[config.mk]
export PLATFORM = asap7
export DESIGN_NAME = nn_dense_layer
export DESIGN_NICKNAME = d
export VERILOG_FILES = /design/src/rtl/nn_dense_layer.sv
export SDC_FILE = /design/constraint.sdc
export NUM_CORES = 1
export LEC_CHECK = 0
export BUFFER_PORTS_ARGS = -buffer_cell BUFx2_ASAP7_75t_R
export CORE_MARGIN = 1
export CORE_UTILIZATION = 42
export CORNER = BC
export DETAILED_ROUTE_END_ITERATION = 7
export GPL_TIMING_DRIVEN = 0
export PLACE_DENSITY = 0.64
export SETUP_SLACK_MARGIN = 50.0
export SKIP_LAST_GASP = 1
export SYNTH_ARGS = -nofsm -noshare
export SYNTH_HDL_FRONTEND = slang
export SYNTH_SLANG_ARGS = --single-unit
[constraint.sdc]
# times in ps, capacitances in fF
create_clock -name clk -period 710 [get_ports clk]
set_input_delay 142 -clock clk [delete_from_list [all_inputs] [get_ports clk]]
set_output_delay 142 -clock clk [all_outputs]
set_load 1 [all_outputs]
[src/rtl/nn_dense_layer.sv]
// Fully-connected layer stage: N_OUT dot products of N_IN streamed activations plus bias,
// followed by ReLU with saturation into registered, packed results.
//
// state | meaning
// IDLE  | weight loading allowed; waits for req with fill low
// RUN   | streams activations, accumulates one product per cycle for neuron j
// ACT   | ReLU/saturate, write result j, reload bias for next neuron
// DONE  | results valid; ack_layer held while req stays high
module nn_dense_layer #(
    parameter int N_IN  = 2,
    parameter int N_OUT = 2,
    parameter int DW    = 8,
    parameter int FRAC  = 4,
    parameter int ACCW  = 20,
    parameter int IN_AW = 1
) (
    input  logic                                       clk,
    input  logic                                       rst,
    input  logic                                       req,
    input  logic                                       fill,
    input  logic                                       w_wr,
    input  logic [DW-1:0]                              w_data,
    output logic [IN_AW-1:0]                           in_addr,
    input  logic [DW-1:0]                              in_data,
    output logic [N_OUT*DW-1:0]                        out_data,
    output logic                                       out_wr,
    output logic [((N_OUT > 1) ? $clog2(N_OUT) : 1)-1:0] out_idx,
    output logic                                       busy,
    output logic                                       ack_layer
);

    localparam int NW  = N_OUT * (N_IN + 1);
    localparam int WAW = (NW > 1) ? $clog2(NW) : 1;
    localparam int JW  = (N_OUT > 1) ? $clog2(N_OUT) : 1;
    localparam int KW  = $clog2(N_IN + 2);
    localparam logic signed [ACCW-1:0] Y_MAX = ACCW'((1 << (DW - 1)) - 1);

    typedef enum logic [1:0] {S_IDLE, S_RUN, S_ACT, S_DONE} state_t;

    state_t state, state_nxt;

    logic [DW-1:0]          wram [NW];
    logic [WAW-1:0]         w_ptr;
    logic [JW-1:0]          j, j_nxt;
    logic [KW-1:0]          k;
    logic signed [ACCW-1:0] acc;
    logic signed [ACCW-1:0] y;
    logic [DW-1:0]          sat;
    logic [WAW-1:0]         w_idx, bias_nxt_idx;
    logic signed [2*DW-1:0] prod;
    logic                   wr_en, start, last_neuron;

    function automatic logic signed [ACCW-1:0] bias_scaled(input logic [DW-1:0] b);
        logic signed [ACCW-1:0] ext;
        ext = {{(ACCW - DW){b[DW-1]}}, b};
        return ext <<< FRAC;
    endfunction

    always_comb begin
        wr_en        = (state == S_IDLE) && fill && w_wr;
        start        = (state == S_IDLE) && req && !fill;
        last_neuron  = (j == JW'(N_OUT - 1));
        j_nxt        = last_neuron ? '0 : j + 1'b1;
        w_idx        = WAW'(int'(j) * (N_IN + 1) + int'(k));
        bias_nxt_idx = WAW'(int'(j_nxt) * (N_IN + 1));
        prod         = $signed(in_data) * $signed(wram[w_idx]);
        busy         = (state == S_RUN) || (state == S_ACT);
        in_addr      = ((state == S_RUN) && (k < KW'(N_IN))) ? IN_AW'(k) : '0;
    end

    // Arithmetic shift truncates toward -inf; ReLU then clamps to the positive DW range.
    always_comb begin
        y = acc >>> FRAC;
        if (y < 0)
            sat = '0;
        else if (y > Y_MAX)
            sat = Y_MAX[DW-1:0];
        else
            sat = y[DW-1:0];
    end

    always_comb begin
        state_nxt = state;
        case (state)
            S_IDLE: if (start) state_nxt = S_RUN;
            S_RUN:  if (k == KW'(N_IN)) state_nxt = S_ACT;
            S_ACT:  state_nxt = last_neuron ? S_DONE : S_RUN;
            S_DONE: if (!req) state_nxt = S_IDLE;
            default: state_nxt = S_IDLE;
        endcase
    end

    always_ff @(posedge clk) begin
        if (rst)
            state <= S_IDLE;
        else
            state <= state_nxt;
    end

    // Weight RAM is deliberately not reset so coefficients survive a pipeline flush.
    always_ff @(posedge clk) begin
        if (!rst && wr_en)
            wram[w_ptr] <= w_data;
    end

    always_ff @(posedge clk) begin
        if (rst) begin
            w_ptr     <= '0;
            j         <= '0;
            k         <= '0;
            acc       <= '0;
            out_data  <= '0;
            out_wr    <= 1'b0;
            out_idx   <= '0;
            ack_layer <= 1'b0;
        end else begin
            out_wr    <= 1'b0;
            ack_layer <= (state == S_DONE) && req;
            if (wr_en)
                w_ptr <= (w_ptr == WAW'(NW - 1)) ? '0 : w_ptr + 1'b1;
            case (state)
                S_IDLE: begin
                    if (start) begin
                        j   <= '0;
                        k   <= '0;
                        acc <= bias_scaled(wram[0]);
                    end
                end
                S_RUN: begin
                    // in_data arriving now belongs to the address issued last cycle
                    if (k != '0)
                        acc <= acc + {{(ACCW - 2*DW){prod[2*DW-1]}}, prod};
                    k <= k + 1'b1;
                end
                S_ACT: begin
                    out_data[j*DW +: DW] <= sat;
                    out_wr               <= 1'b1;
                    out_idx              <= j;
                    if (!last_neuron) begin
                        j   <= j_nxt;
                        k   <= '0;
                        acc <= bias_scaled(wram[bias_nxt_idx]);
                    end
                end
                default: ;
            endcase
        end
    end

endmodule

# ---- Word-level counts from Yosys, hierarchy flattened
# Memory sizes are Yosys's and may differ from the RTL's.
# Index checks and enable logic that the tools add are counted.
dict set report totals {
  register_bits 47
  ramBits 48
  wordCells 76
  memories 1
}
# memory depth word_bits rd rd_ports_with_merged_regs wr line
set memory_table {}
lappend memory_table {wram 6 8 3 0 1 42} ;# logic [DW-1:0] wram [NW];
dict set report classes {
  addsub 6
  mul 3
  n_lt_le_gt_ge 3
  n_eq_ne 10
  shift 2
  n_mux 24
  reduce_logical 18
}
# op count
set ops {}
lappend ops {{$mux W20} 3}
lappend ops {{$pmux W20 S3} 1}
lappend ops {{$neg A4 Y34} 1}
lappend ops {{$shift A8 B34 Y16 const A} 1}
lappend ops {{$shiftx A8 B34 Y16} 1}
lappend ops {{$add A20 B20 Y20} 1}
lappend ops {{$bwmux W16} 1}
lappend ops {{$gt A16 B8 Y1 const B} 1}
lappend ops {{$lt A16 B1 Y1 const B} 1}
lappend ops {{$mul A8 B8 Y16} 1}
lappend ops {{$mux W8} 2}
lappend ops {{$mux W2} 6}
lappend ops {{$pmux W2 S4} 1}
lappend ops {{$logic_and A1 B1 Y1} 7}
lappend ops {{$mux W1} 7}
lappend ops {{$eq A2 B2 Y1 const B} 3}
lappend ops {{$mul A1 B2 Y3 const B} 2}
lappend ops {{$ne A2 B2 Y1 const B} 3}
lappend ops {{$pmux W2 S3} 1}
lappend ops {{$reduce_and A3 Y1} 2}
lappend ops {{$ne A2 B1 Y1 const B} 2}
lappend ops {{$reduce_and A4 Y1} 1}
lappend ops {{$reduce_bool A2 Y1} 2}
lappend ops {{$add A3 B1 Y3 const B} 1}
lappend ops {{13 further kinds} 14}

# ---- Depth between registers and ports, before layout
# Gate-level depths: netlist (run 1).
# An unclocked memory read counts as a cell.
dict set report logic_depth {
  depth_word 7
  depth_mapped 32
  mapped_depth_nobuf 29
}

# ---- Least setup slack after synthesis (run 1)
# Ideal clock, no wire load.
dict set report synth_timing {
  path_type {input to register}
  start {input port in_data[7]}
  end {register acc[16]}
  setup_time_ps 8.9
  arrival_time_ps 762.4
  required_time_ps 701.1
  setup_slack_ps -61.3
  path_stages 25
  path_buffers 3
  cell_sequence {BUFx2 BUFx2 BUFx2 AND2x2 FAx1 INVx1 FAx1 INVx1 FAx1 INVx1 FAx1 XNOR2x2 XNOR2x2 FAx1 OA33x2 AO32x1 MAJx2 MAJx2 MAJx2 MAJx2 AND3x1 OA211x2 OR5x1 AND5x1 OR3x1}
}
dict set report synth_via {
  elab_chain_cells 4
}
# element line
set synth_rtl {}
lappend synth_rtl {{start: declaration} 24} ;# input logic [DW-1:0] in_data,
lappend synth_rtl {{$mul A8 B8 Y16} 66} ;# prod = $signed(in_data) * $signed(wram[w_idx]);
lappend synth_rtl {{$add A20 B20 Y20} 132} ;# acc <= acc + {{(ACCW - 2*DW){prod[2*DW-1]}}, prod};
lappend synth_rtl {{$mux W20} 131} ;# if (k != '0)
lappend synth_rtl {{$pmux W20 S3} 121} ;# case (state)
lappend synth_rtl {{end signal: assignment} 126} ;# acc <= bias_scaled(wram[0]);
lappend synth_rtl {{end signal: assignment} 132}
lappend synth_rtl {{end signal: assignment} 142} ;# acc <= bias_scaled(wram[bias_nxt_idx]);
lappend synth_rtl {{end: declaration} 46} ;# logic signed [ACCW-1:0] acc;
# No other way between the ends. The select of a mux whose other input is x is not followed.
# A chain may end at the register's enable or synchronous reset.

# ---- Final worst setup path (run 1)
dict set report layout_timing {
  start {register j}
  end {register acc[16]}
}
dict set report layout_via {
  elab_chain_cells 7
  elab_cells_between_ends 13
  classes_between {add/sub: 3; mul: 3; eq/ne: 1; mux: 4; reduce/logical: 1; memory: 1}
}
# element line
set layout_rtl {}
lappend layout_rtl {{start: declaration} 44} ;# logic [JW-1:0] j, j_nxt;
lappend layout_rtl {{start signal: assignment} 140} ;# j <= j_nxt;
lappend layout_rtl {{$mul A1 B2 Y3} 64} ;# w_idx = WAW'(int'(j) * (N_IN + 1) + int'(k));
lappend layout_rtl {{$add A3 B2 Y3} 64}
lappend layout_rtl {{$mem_v2 Z6 W8} -}
lappend layout_rtl {{$mul A8 B8 Y16} 66}
lappend layout_rtl {{$add A20 B20 Y20} 132}
lappend layout_rtl {{$mux W20} 131}
lappend layout_rtl {{$pmux W20 S3} 121}
# Parallel ways exist; a longest one is shown, timed or not. The select of a mux whose other input is x is not followed.

==> results of run 1 <==
==> cells by family after synthesis <==
kind of cell / after synthesis / share of synthesized area (%)
and+or+nand+nor: 324 / 24.7
AOI/OAI and AO/OA: 249 / 24.2
buffers and inverters: 184 / 8.72
DFF: 93 / 22.5
adders and majority gates: 76 / 11.4
xor gates and xnor gates: 63 / 8.40
other: 1 / 0.0363
==> final cells by class <==
class / count / area (um^2) / share of cell area (%)
Timing Repair Buffer: 83 / 6.90 / 5.11
Multi-Input combinational cell: 712 / 83.5 / 61.9
Clock inverter: 4 / 0.408 / 0.303
Sequential cell: 93 / 27.1 / 20.1
Inverter: 122 / 5.44 / 4.03
Clock buffer: 12 / 1.82 / 1.35
Tap cell: 124 / 3.62 / 2.68
Tie cell: 2 / 0.0875 / 0.0649
Buffer: 62 / 5.96 / 4.42
==> Yosys cell counts (all sizes together) (6+ instances only) <==
master	count	area, um^2
XNOR2	46	7.39
FA	52	10.6
XOR2	17	2.73
OR2	15	1.31
MAJ	24	3.15
OA21	43	4.39
AO21	93	8.18
AOI22	7	1.02
AND2	88	7.76
OAI22	19	2.77
AND4	15	1.55
AO211	6	1.40
OR4	12	1.22
AOI211	8	1.40
OA211	22	2.57
INV	122	5.42
DFFHQN	93	27.1
NAND2	55	4.87
OAI21	11	1.28
AND3	39	3.41
AND5	8	0.933
AOI21	10	1.17
BUF	62	5.09
NOR2	56	4.90
OR3	24	2.10
==> stage by stage <==
step | cells | cell area (um^2) | setup TNS, ps | setup WS [ps]
6_report | 1214 | 135 | -114 | -31.9
5_1_grt | 1214 | 135 | -257 | -58.4
4_1_cts | 1196 | 133 | -158 | -50.0
3_5_place_dp | 1148 | 128 | -333 | -87.4
3_3_place_gp | 1148 | 128 | -320 | -84.8
2_1_floorplan | 991 | 122 | -61.5 | -27.3
==> path summary, 6_finish.rpt <==
path / endpoint / slack (ps)
worst max-delay path: acc[16] / -32
worst min-delay path: out_data[2] / 36
worst max register to register: acc[16] / -32
worst min register to register: out_data[2] / 36
==> sequential cells by signal (all words and copies together) (netlist names) <==
signal / cells
acc: 20
ack_layer: 1
j: 1
k: 2
out_data: 14
out_idx: 1
out_wr: 1
state: 2
w_ptr: 3
wram: 48
==> timing repair <==
| action | 4_1_cts | 5_1_grt |
|---|---|---|
| setup buffers | 32 | 18 |
| pin swaps | 33 | 20 |
| gates resized for setup | 5 | 1 |
| endpoints found under the setup margin | 10 | 10 |
==> metal layers <==
| metal | global-route usage (%) | part of all wire (%) |
|---|---|---|
| M2 | 20.7 | 41 |
| M3 | 17.6 | 50 |
| M4 | 1.82 | 7.1 |
| M5 | 1.60 | 1.6 |
| M6 | 0 | 0 |
| M7 | 0 | 0 |
==> worst register-to-register path, delay by kind of cell, from the launching register on <==
| family | cells | stage delay [ps] |
|---|---|---|
| buffers and inverters | 5 | 86 |
| adder cells (fa/ha/maj) | 10 | 275 |
| AO/OA/AOI/OAI | 6 | 135 |
| XOR/XNOR | 3 | 82 |
| flip-flops | 1 | 41 |
| AND/OR/NAND/NOR | 7 | 115 |
==> metrics.csv, run 1 <==
metric,value,unit
dr.pass1.iters,6,
overflow,0,
insertion_delay,52,ps
grt_max_degree,17,
r2r_cells,31,
final_nets,1158,
grt_pass1_wl,4000,um
synth-seq-area-share,22.5,%
synthFlopType,DFFHQNx1,
vias,8792,
drc_errors,0,
final_common_cell,INVx1,
violations,setup timing,
setup_viol,5,
via_per_inst,7.24,
start_util,42.6,%
place.gp.congestion,0.578,
cts_buffer_depth,2,
crit_top_cell,FAx1,
async_reset_ff_share,0,%
hold_viol,0,
ys_ff_latch,93,
cts-root-buf,BUFx4,
wire_per_inst,2.06,um
dieWidth,18.9,um
cts_tree,done,
cts_buffers,9,
clkTransAtPathRegs,24,ps
syn_area_per_cell,0.122,um^2
cp_num_buf_inv,5,
path_max_fanout,7,
drt-initial-drc-count,216,
slew_headroom,70.4,%
holdPathStages,1,
ys_types,49,
grt_pass1_vias,8155,
dp_hpwl,1950,um
cpLargestDelayFamily,adder cells,
wl,2500,um
m4_length,177,um
fin_crit,742,ps
grt_usage,8.60,%
cts-hold-fix-buffers,0,
whs,35.6,ps
required,753,ps
die-area,359,um^2
worst_pin_slew,94.6,ps
layout_common_cells,"INVx1 (118), DFFHQNx1 (93), AO21x1 (90), AND2x2 (82), BUFx2 (74)",
io_pins,42,
port-buffer-count,33,
slowest_delay,48,ps
outcome,"finished, violations left",
rsz0062_at_grt,true,
h-tree-depth,3,
ys_warn_count,1,
crit_path_start,j,
die_h,18.9,um
slew_viol_final,0,
cp-end-kind,flop,
fp.coreArea,283,um^2
synth_area,121,um^2
cp.arrival,785,ps
min_period_over_period,104,%
fillers,1550,
area_growth,11.9,%
path_class,flop to flop,
final_util,47.7,%
n_antenna_cell,0,
drive_gt1_share,41.3,%
m2_length,1030,um
route.m3.wl,1260,um
synthCells,990,
r2r-start,j,
cp_slowest_cell,FAx1,
max_freq,1350,MHz
rows,62,
clock_skew,4.30,ps
min_path_type,flop to flop,
fin_ws,-31.9,ps
postRouteAntennaNets,0,
numClockSinks,93,
cp.depth,31,
critPathLaunchType,flop,
hp-start,out_data[2],
max_cap_viol_count,0,
Power of run 1 is not shown: default switching activity piles up to over one toggle a cycle in this logic, so the estimate is an artifact.
==> run 2, diff against run 1 <==
--- a/config.mk
+++ b/config.mk
@@ -13,7 +13,6 @@
 export GPL_TIMING_DRIVEN = 0
 export PLACE_DENSITY = 0.64
 export SETUP_SLACK_MARGIN = 50.0
-export SKIP_LAST_GASP = 1
 export SYNTH_ARGS = -nofsm -noshare
 export SYNTH_HDL_FRONTEND = slang
 export SYNTH_SLANG_ARGS = --single-unit
==> run 2 against run 1 <==
Compared with the run above:
- the flow still finishes with violations (setup timing)
- flip-flop and latch count unchanged
- clock skew did not move
- global-route usage did not move
- sequential share of layout area stayed put
- utilization unchanged
- non-clock buffer count is the same
- critical endpoint unchanged
- critical path depth is the same
- design area unchanged
==> metrics.csv, run 2 (synthesis gave the netlist of run 1 again) <==
metric,value,unit,change
outcome,"finished, violations left",,unchanged
violations,setup timing,,unchanged
max_freq,1350,MHz,about the same
insertion_delay,52,ps,about the same
via_per_inst,7.24,,about the same
port-buffer-count,33,,unchanged
die_h,18.9,um,unchanged
hold_viol,0,,unchanged
wl,2500,um,about the same
drt-initial-drc-count,216,,unchanged
slew_viol_final,0,,unchanged
crit_top_cell,FAx1,,unchanged
place.gp.congestion,0.578,,unchanged
final_common_cell,INVx1,,unchanged
rows,62,,unchanged
fin_ws,-32.0,ps,was -31.9 ps
drive_gt1_share,41.3,%,unchanged
max_cap_viol_count,0,,unchanged
min_path_type,flop to flop,,unchanged
clkTransAtPathRegs,24,ps,about the same
path_class,flop to flop,,unchanged
preCtsSetupSlack,-87.4,ps,unchanged
cts_tree,done,,unchanged
grt_pass1_vias,8153,,was 8155
dieWidth,18.9,um,unchanged
start_util,42.6,%,unchanged
whs,35.6,ps,unchanged
cts_buffers,9,,unchanged
postRouteAntennaNets,0,,unchanged
worst_pin_slew,94.6,ps,unchanged
min_period_over_period,105,%,was 104%
dp_hpwl,1950,um,unchanged
regMostFlops,wram,,unchanged
die-area,359,um^2,unchanged
place_area,128,um^2,unchanged
rsz0062_at_grt,true,,unchanged
vias,8789,,was 8792
layout_common_cells,"INVx1 (118), DFFHQNx1 (93), AO21x1 (90), AND2x2 (82), BUFx2 (74)",,unchanged
reg_top3,"wram (48), acc (20), out_data (14)",,unchanged
drc_errors,0,,unchanged
cts-root-buf,BUFx4,,unchanged
slowest_delay,48,ps,about the same
slew_headroom,70.4,%,unchanged
dr.pass1.iters,6,,unchanged
path_max_fanout,7,,unchanged
fp.coreArea,283,um^2,unchanged
required,753,ps,about the same
fin_crit,742,ps,about the same
area_growth,11.9,%,unchanged
largest_reg_flops,48,,unchanged
wire_per_inst,2.06,um,about the same
setup_viol,5,,unchanged
cts_buffer_depth,2,,unchanged
clock_skew,4.30,ps,unchanged
final_area,135,um^2,unchanged
final_nets,1158,,unchanged
grt_max_degree,17,,unchanged
overflow,0,,unchanged
n_antenna_cell,0,,unchanged
cp.arrival,785,ps,about the same
critPathLaunchType,flop,,unchanged
io_pins,42,,unchanged
numClockSinks,93,,unchanged
h-tree-depth,3,,unchanged
cp-end-kind,flop,,unchanged
grt_usage,8.60,%,unchanged
grt_pass1_wl,4000,um,unchanged
cp_slowest_cell,FAx1,,unchanged
run 2: cell counts in the layout (fill, tap and decap cells not counted):
No cell type changed its count.
run 2: worst paths after layout:
kind | cells after the start | endpoint | from | slack (ps)
worst min-delay path | 1 | out_data[2] | out_data[2] | 36
worst max register to register | 31 | acc[16] | j | -32
worst max-delay path | 31 | acc[16] | j | -32
worst min register to register | 1 | out_data[2] | out_data[2] | 36
run 2: area by class of cell:
type | instances | area (um^2)
buffer | 62 | 5.96
fill | 1550 | 148
multi-input combinational | 712 | 83.5
tap | 124 | 3.62
timing repair buffer | 83 | 6.90
sequential | 93 | 27.1
clock inverter | 4 | 0.408
clock buffer | 12 | 1.82
tie | 2 | 0.0875
inverter | 122 | 5.44
run 2: per-stage QoR:
stage,utilization (%),std cells,setup TNS [ps]
3_5_place_dp,45.2,1148,-333
2_1_floorplan,-,991,-61.5
4_1_cts,47.1,1196,-156
3_3_place_gp,45.2,1148,-320
6_report,47.7,1214,-113
5_1_grt,47.7,1214,-255
run 2: per-layer routing:
| layer | track usage [%] | part of all wire [%] | vias up | wire, um |
|---|---|---|---|---|
| M5 | 1.60 | 1.6 | 0 | 41 |
| M4 | 1.82 | 7.1 | 44 | 177 |
| M3 | 17.6 | 50 | 381 | 1260 |
| M6 | 0 | 0 | 0 | 0 |
| M1 | - | - | 3417 | - |
| M7 | 0 | 0 | - | 0 |
| M2 | 20.7 | 41 | 4947 | 1030 |
run 2: what timing repair did:
item	in CTS	in global routing
setup endpoints to repair	10	10
hold buffers	0	0
setup buffers	32	18
pin swaps	35	20
resized for setup	5	1
run 2: worst max-delay path, delay by kind of cell (launching register included):
family | cells | cell delay, ps
AOI/OAI and AO/OA | 6 | 134
buffers and inverters | 5 | 85
and+or+nand+nor | 7 | 113
DFF | 1 | 41
xor gates and xnor gates | 3 | 79
adders and majority gates | 10 | 273
Power of run 2 is left out for the same reason.
==> run 3, diff against run 2 <==
--- a/config.mk
+++ b/config.mk
@@ -5,6 +5,7 @@
 export SDC_FILE = /design/constraint.sdc
 export NUM_CORES = 1
 export LEC_CHECK = 0
+export ABC_AREA = 1
 export BUFFER_PORTS_ARGS = -buffer_cell BUFx2_ASAP7_75t_R
 export CORE_MARGIN = 1
 export CORE_UTILIZATION = 42
==> run 3 against run 2 <==
Compared with the run above:
- the flow now finishes without violations
- sequential share of layout area is 0.56 points higher
- critical path depth stayed put
- clock skew is 0.62 ps lower
- non-clock buffer count is 6 lower
- critical endpoint is now acc[17]
- count of clock-buffer cells in the layout stayed put
- first-iteration DRC count is 21% lower
- highest routed layer unchanged
- die area is 3.3% lower
- cell count is 2.3% higher
==> metrics.csv, run 3 <==
metric,value,unit,change
outcome,finished clean,,"was finished, violations left"
grt_pass1_vias,7794,,was 8153
ys_ff_latch,93,,unchanged
reg_top3,"wram (48), acc (20), out_data (14)",,unchanged
n_antenna_cell,0,,unchanged
insertion_delay,50,ps,was 52 ps
drt-initial-drc-count,171,,was 216
place.gp.congestion,0.567,,was 0.578
postRouteAntennaNets,0,,unchanged
syn_area_per_cell,0.115,um^2,was 0.122 um^2
cp-end-kind,flop,,unchanged
fin_cells,1242,,was 1214
cp_num_buf_inv,4,,was 5
synth_area,116,um^2,was 121 um^2
synth_area_leaders,"DFFHQNx1 (23%), FAx1 (9.1%), NOR2x1 (8.0%)",,"was DFFHQNx1 (23%), FAx1 (8.8%), AO21x1 (6.5%)"
rsz0062_at_grt,true,,unchanged
critPathLaunchType,flop,,unchanged
required,750,ps,was 753 ps
slew_headroom,74.2,%,was 70.4%
h-tree-depth,3,,unchanged
fillers,1469,,was 1550
cts-root-buf,BUFx4,,unchanged
synth_top_area_cell,DFFHQNx1,,unchanged
yosys.area_share.simple,24.1,%,was 24.7%
register_area,27.1,um^2,about the same
cpLargestDelayFamily,compound AO/OA/AOI/OAI gates,,was adder cells
synth_xor_area_share,7.20,%,was 8.40%
min_path_type,flop to flop,,unchanged
area_growth,13.3,%,was 11.9%
m2_length,893,um,was 1030 um
synthFlopType,DFFHQNx1,,unchanged
dr.pass1.iters,4,,was 6
final_common_cell,INVx1,,unchanged
cts_buffers,9,,unchanged
min_period_over_period,96.4,%,was 105%
numClockSinks,93,,unchanged
clkTransAtPathRegs,22,ps,was 24 ps
fp.coreArea,273,um^2,was 283 um^2
async_reset_ff_share,0,%,unchanged
synth_top_cells_by_count,"INVx1 (177), NOR2x1 (106), AO21x1 (97)",,"was INVx1 (118), DFFHQNx1 (93), AO21x1 (90)"
synth_top_area_share,23.4,%,was 22.5%
fin_crit,684,ps,was 742 ps
final_nets,1189,,was 1158
multiInputGateArea,78.4,um^2,was 83.5 um^2
setup_viol,0,,was 5
synthCells,1005,,was 990
cts_buffer_depth,2,,unchanged
grt_usage,8.18,%,was 8.60%
ys_types,38,,was 49
cts_tree,done,,unchanged
vias,8224,,was 8789
m4_length,138,um,was 177 um
wl,2230,um,was 2500 um
dieWidth,18.6,um,was 18.9 um
max_freq,1460,MHz,was 1350 MHz
worst_pin_slew,82.7,ps,was 94.6 ps
slew_viol_final,0,,unchanged
max_cap_viol_count,0,,unchanged
overflow,0,,unchanged
via_per_inst,6.62,,was 7.24
cts-hold-fix-buffers,0,,unchanged
cp.arrival,725,ps,was 785 ps
synth_fa_ha_area_share,9.71,%,was 11.4%
port-buffer-count,31,,was 33
hold_viol,0,,unchanged
start_util,42.5,%,was 42.6%
grt_max_degree,16,,was 17
synth_compound_area_share,26.1,%,was 24.2%
wire_per_inst,1.79,um,was 2.06 um
yosysMostFrequentCell,INVx1,,unchanged
rows,61,,was 62
path_class,flop to flop,,unchanged
dp_cells,1159,,was 1148
io_pins,42,,unchanged
clock_skew,3.68,ps,was 4.30 ps
regMostFlops,wram,,unchanged
grt_pass1_wl,3700,um,was 4000 um
slowest_delay,55,ps,was 48 ps
dp_hpwl,1750,um,was 1950 um
drive_gt1_share,30.1,%,was 41.3%
route.m3.wl,1160,um,was 1260 um
ys_warn_count,1,,unchanged
drc_errors,0,,unchanged
layout_common_cells,"INVx1 (175), NOR2x1 (105), AO21x1 (96), DFFHQNx1 (91), NAND2x1 (89)",,"was INVx1 (118), DFFHQNx1 (93), AO21x1 (90), AND2x2 (82), BUFx2 (74)"
path_max_fanout,10,,was 7
die-area,347,um^2,was 359 um^2
synth-seq-area-share,23.4,%,was 22.5%
synth_comb_area_leader,compound AO/OA/AOI/OAI gates,,was simple AND/OR/NAND/NOR gates
die_h,18.6,um,was 18.9 um
largest_reg_flops,48,,unchanged
cp_slowest_cell,DFFHQNx2,,was FAx1
[run 3: cell families (layout without fill, tap and decap cells)]
kind of cell,after synthesis,in the layout
AO/OA/AOI/OAI,281,281
XOR/XNOR,52,52
adder cells (fa/ha/maj),57,57
buffers and inverters,222,336
flip-flops,93,93
other,1,2
AND/OR/NAND/NOR,299,299
[run 3: metrics by stage]
step	instance area, um^2	setup WS [ps]	hold slack (ps)	util (%)	setup TNS [ps]
2_1_floorplan	116	-18.6	43.1	-	-52.5
3_3_place_gp	122	-87.2	42.8	44.7	-485
3_5_place_dp	122	-91.4	42.9	44.7	-529
4_1_cts	130	20.4	43.4	47.5	0
5_1_grt	131	-1.51	45.6	48.1	-1.98
6_report	131	25.6	43.4	48.1	0
[run 3: what timing repair did]
action / 4_1_cts / 5_1_grt
setup buffers: 55 / 13
gates cloned: 0 / 0
gates resized for setup: 18 / 9
endpoints found under the setup margin: 13 / 8
pin swaps: 49 / 24
[run 3: worst paths after layout]
path | depth (start not counted) | start | endpoint | slack, ps
worst max-delay path | 31 | j | acc[17] | 26
worst min-delay path | 2 | out_data[1] | out_data[1] | 43
worst max register to register | 31 | j | acc[17] | 26
worst min register to register | 2 | out_data[1] | out_data[1] | 43
[run 3: area by class of cell]
| cell class | instances | area share [%] |
|---|---|---|
| buffer | 40 | 2.65 |
| clock buffer | 12 | 1.45 |
| clock inverter | 3 | 0.200 |
| inverter | 182 | 6.18 |
| multi-input combinational | 689 | 59.7 |
| sequential | 93 | 20.7 |
| tap | 122 | 2.71 |
| tie | 2 | 0.0666 |
| timing repair buffer | 99 | 6.42 |
[run 3: worst reg2reg max path: cells and delay by family, from the launching register on]
kind                     cells  stage delay (ps)
buffers and inverters        4               66
AO/OA/AOI/OAI               12              214
XOR/XNOR                     2               50
AND/OR/NAND/NOR              6               84
adder cells (fa/ha/maj)      7              208
flip-flops                   1               55
[run 3: per-layer routing]
layer / GRT usage, % / vias to the layer above / share of wire [%]
M1: - / 3308 / -
M2: 19.1 / 4533 / 40
M3: 17.5 / 336 / 52
M4: 1.66 / 47 / 6.2
M5: 1.36 / 0 / 1.7
M6: 0 / 0 / 0
M7: 0 / - / 0
Power of run 3 is left out for the same reason.
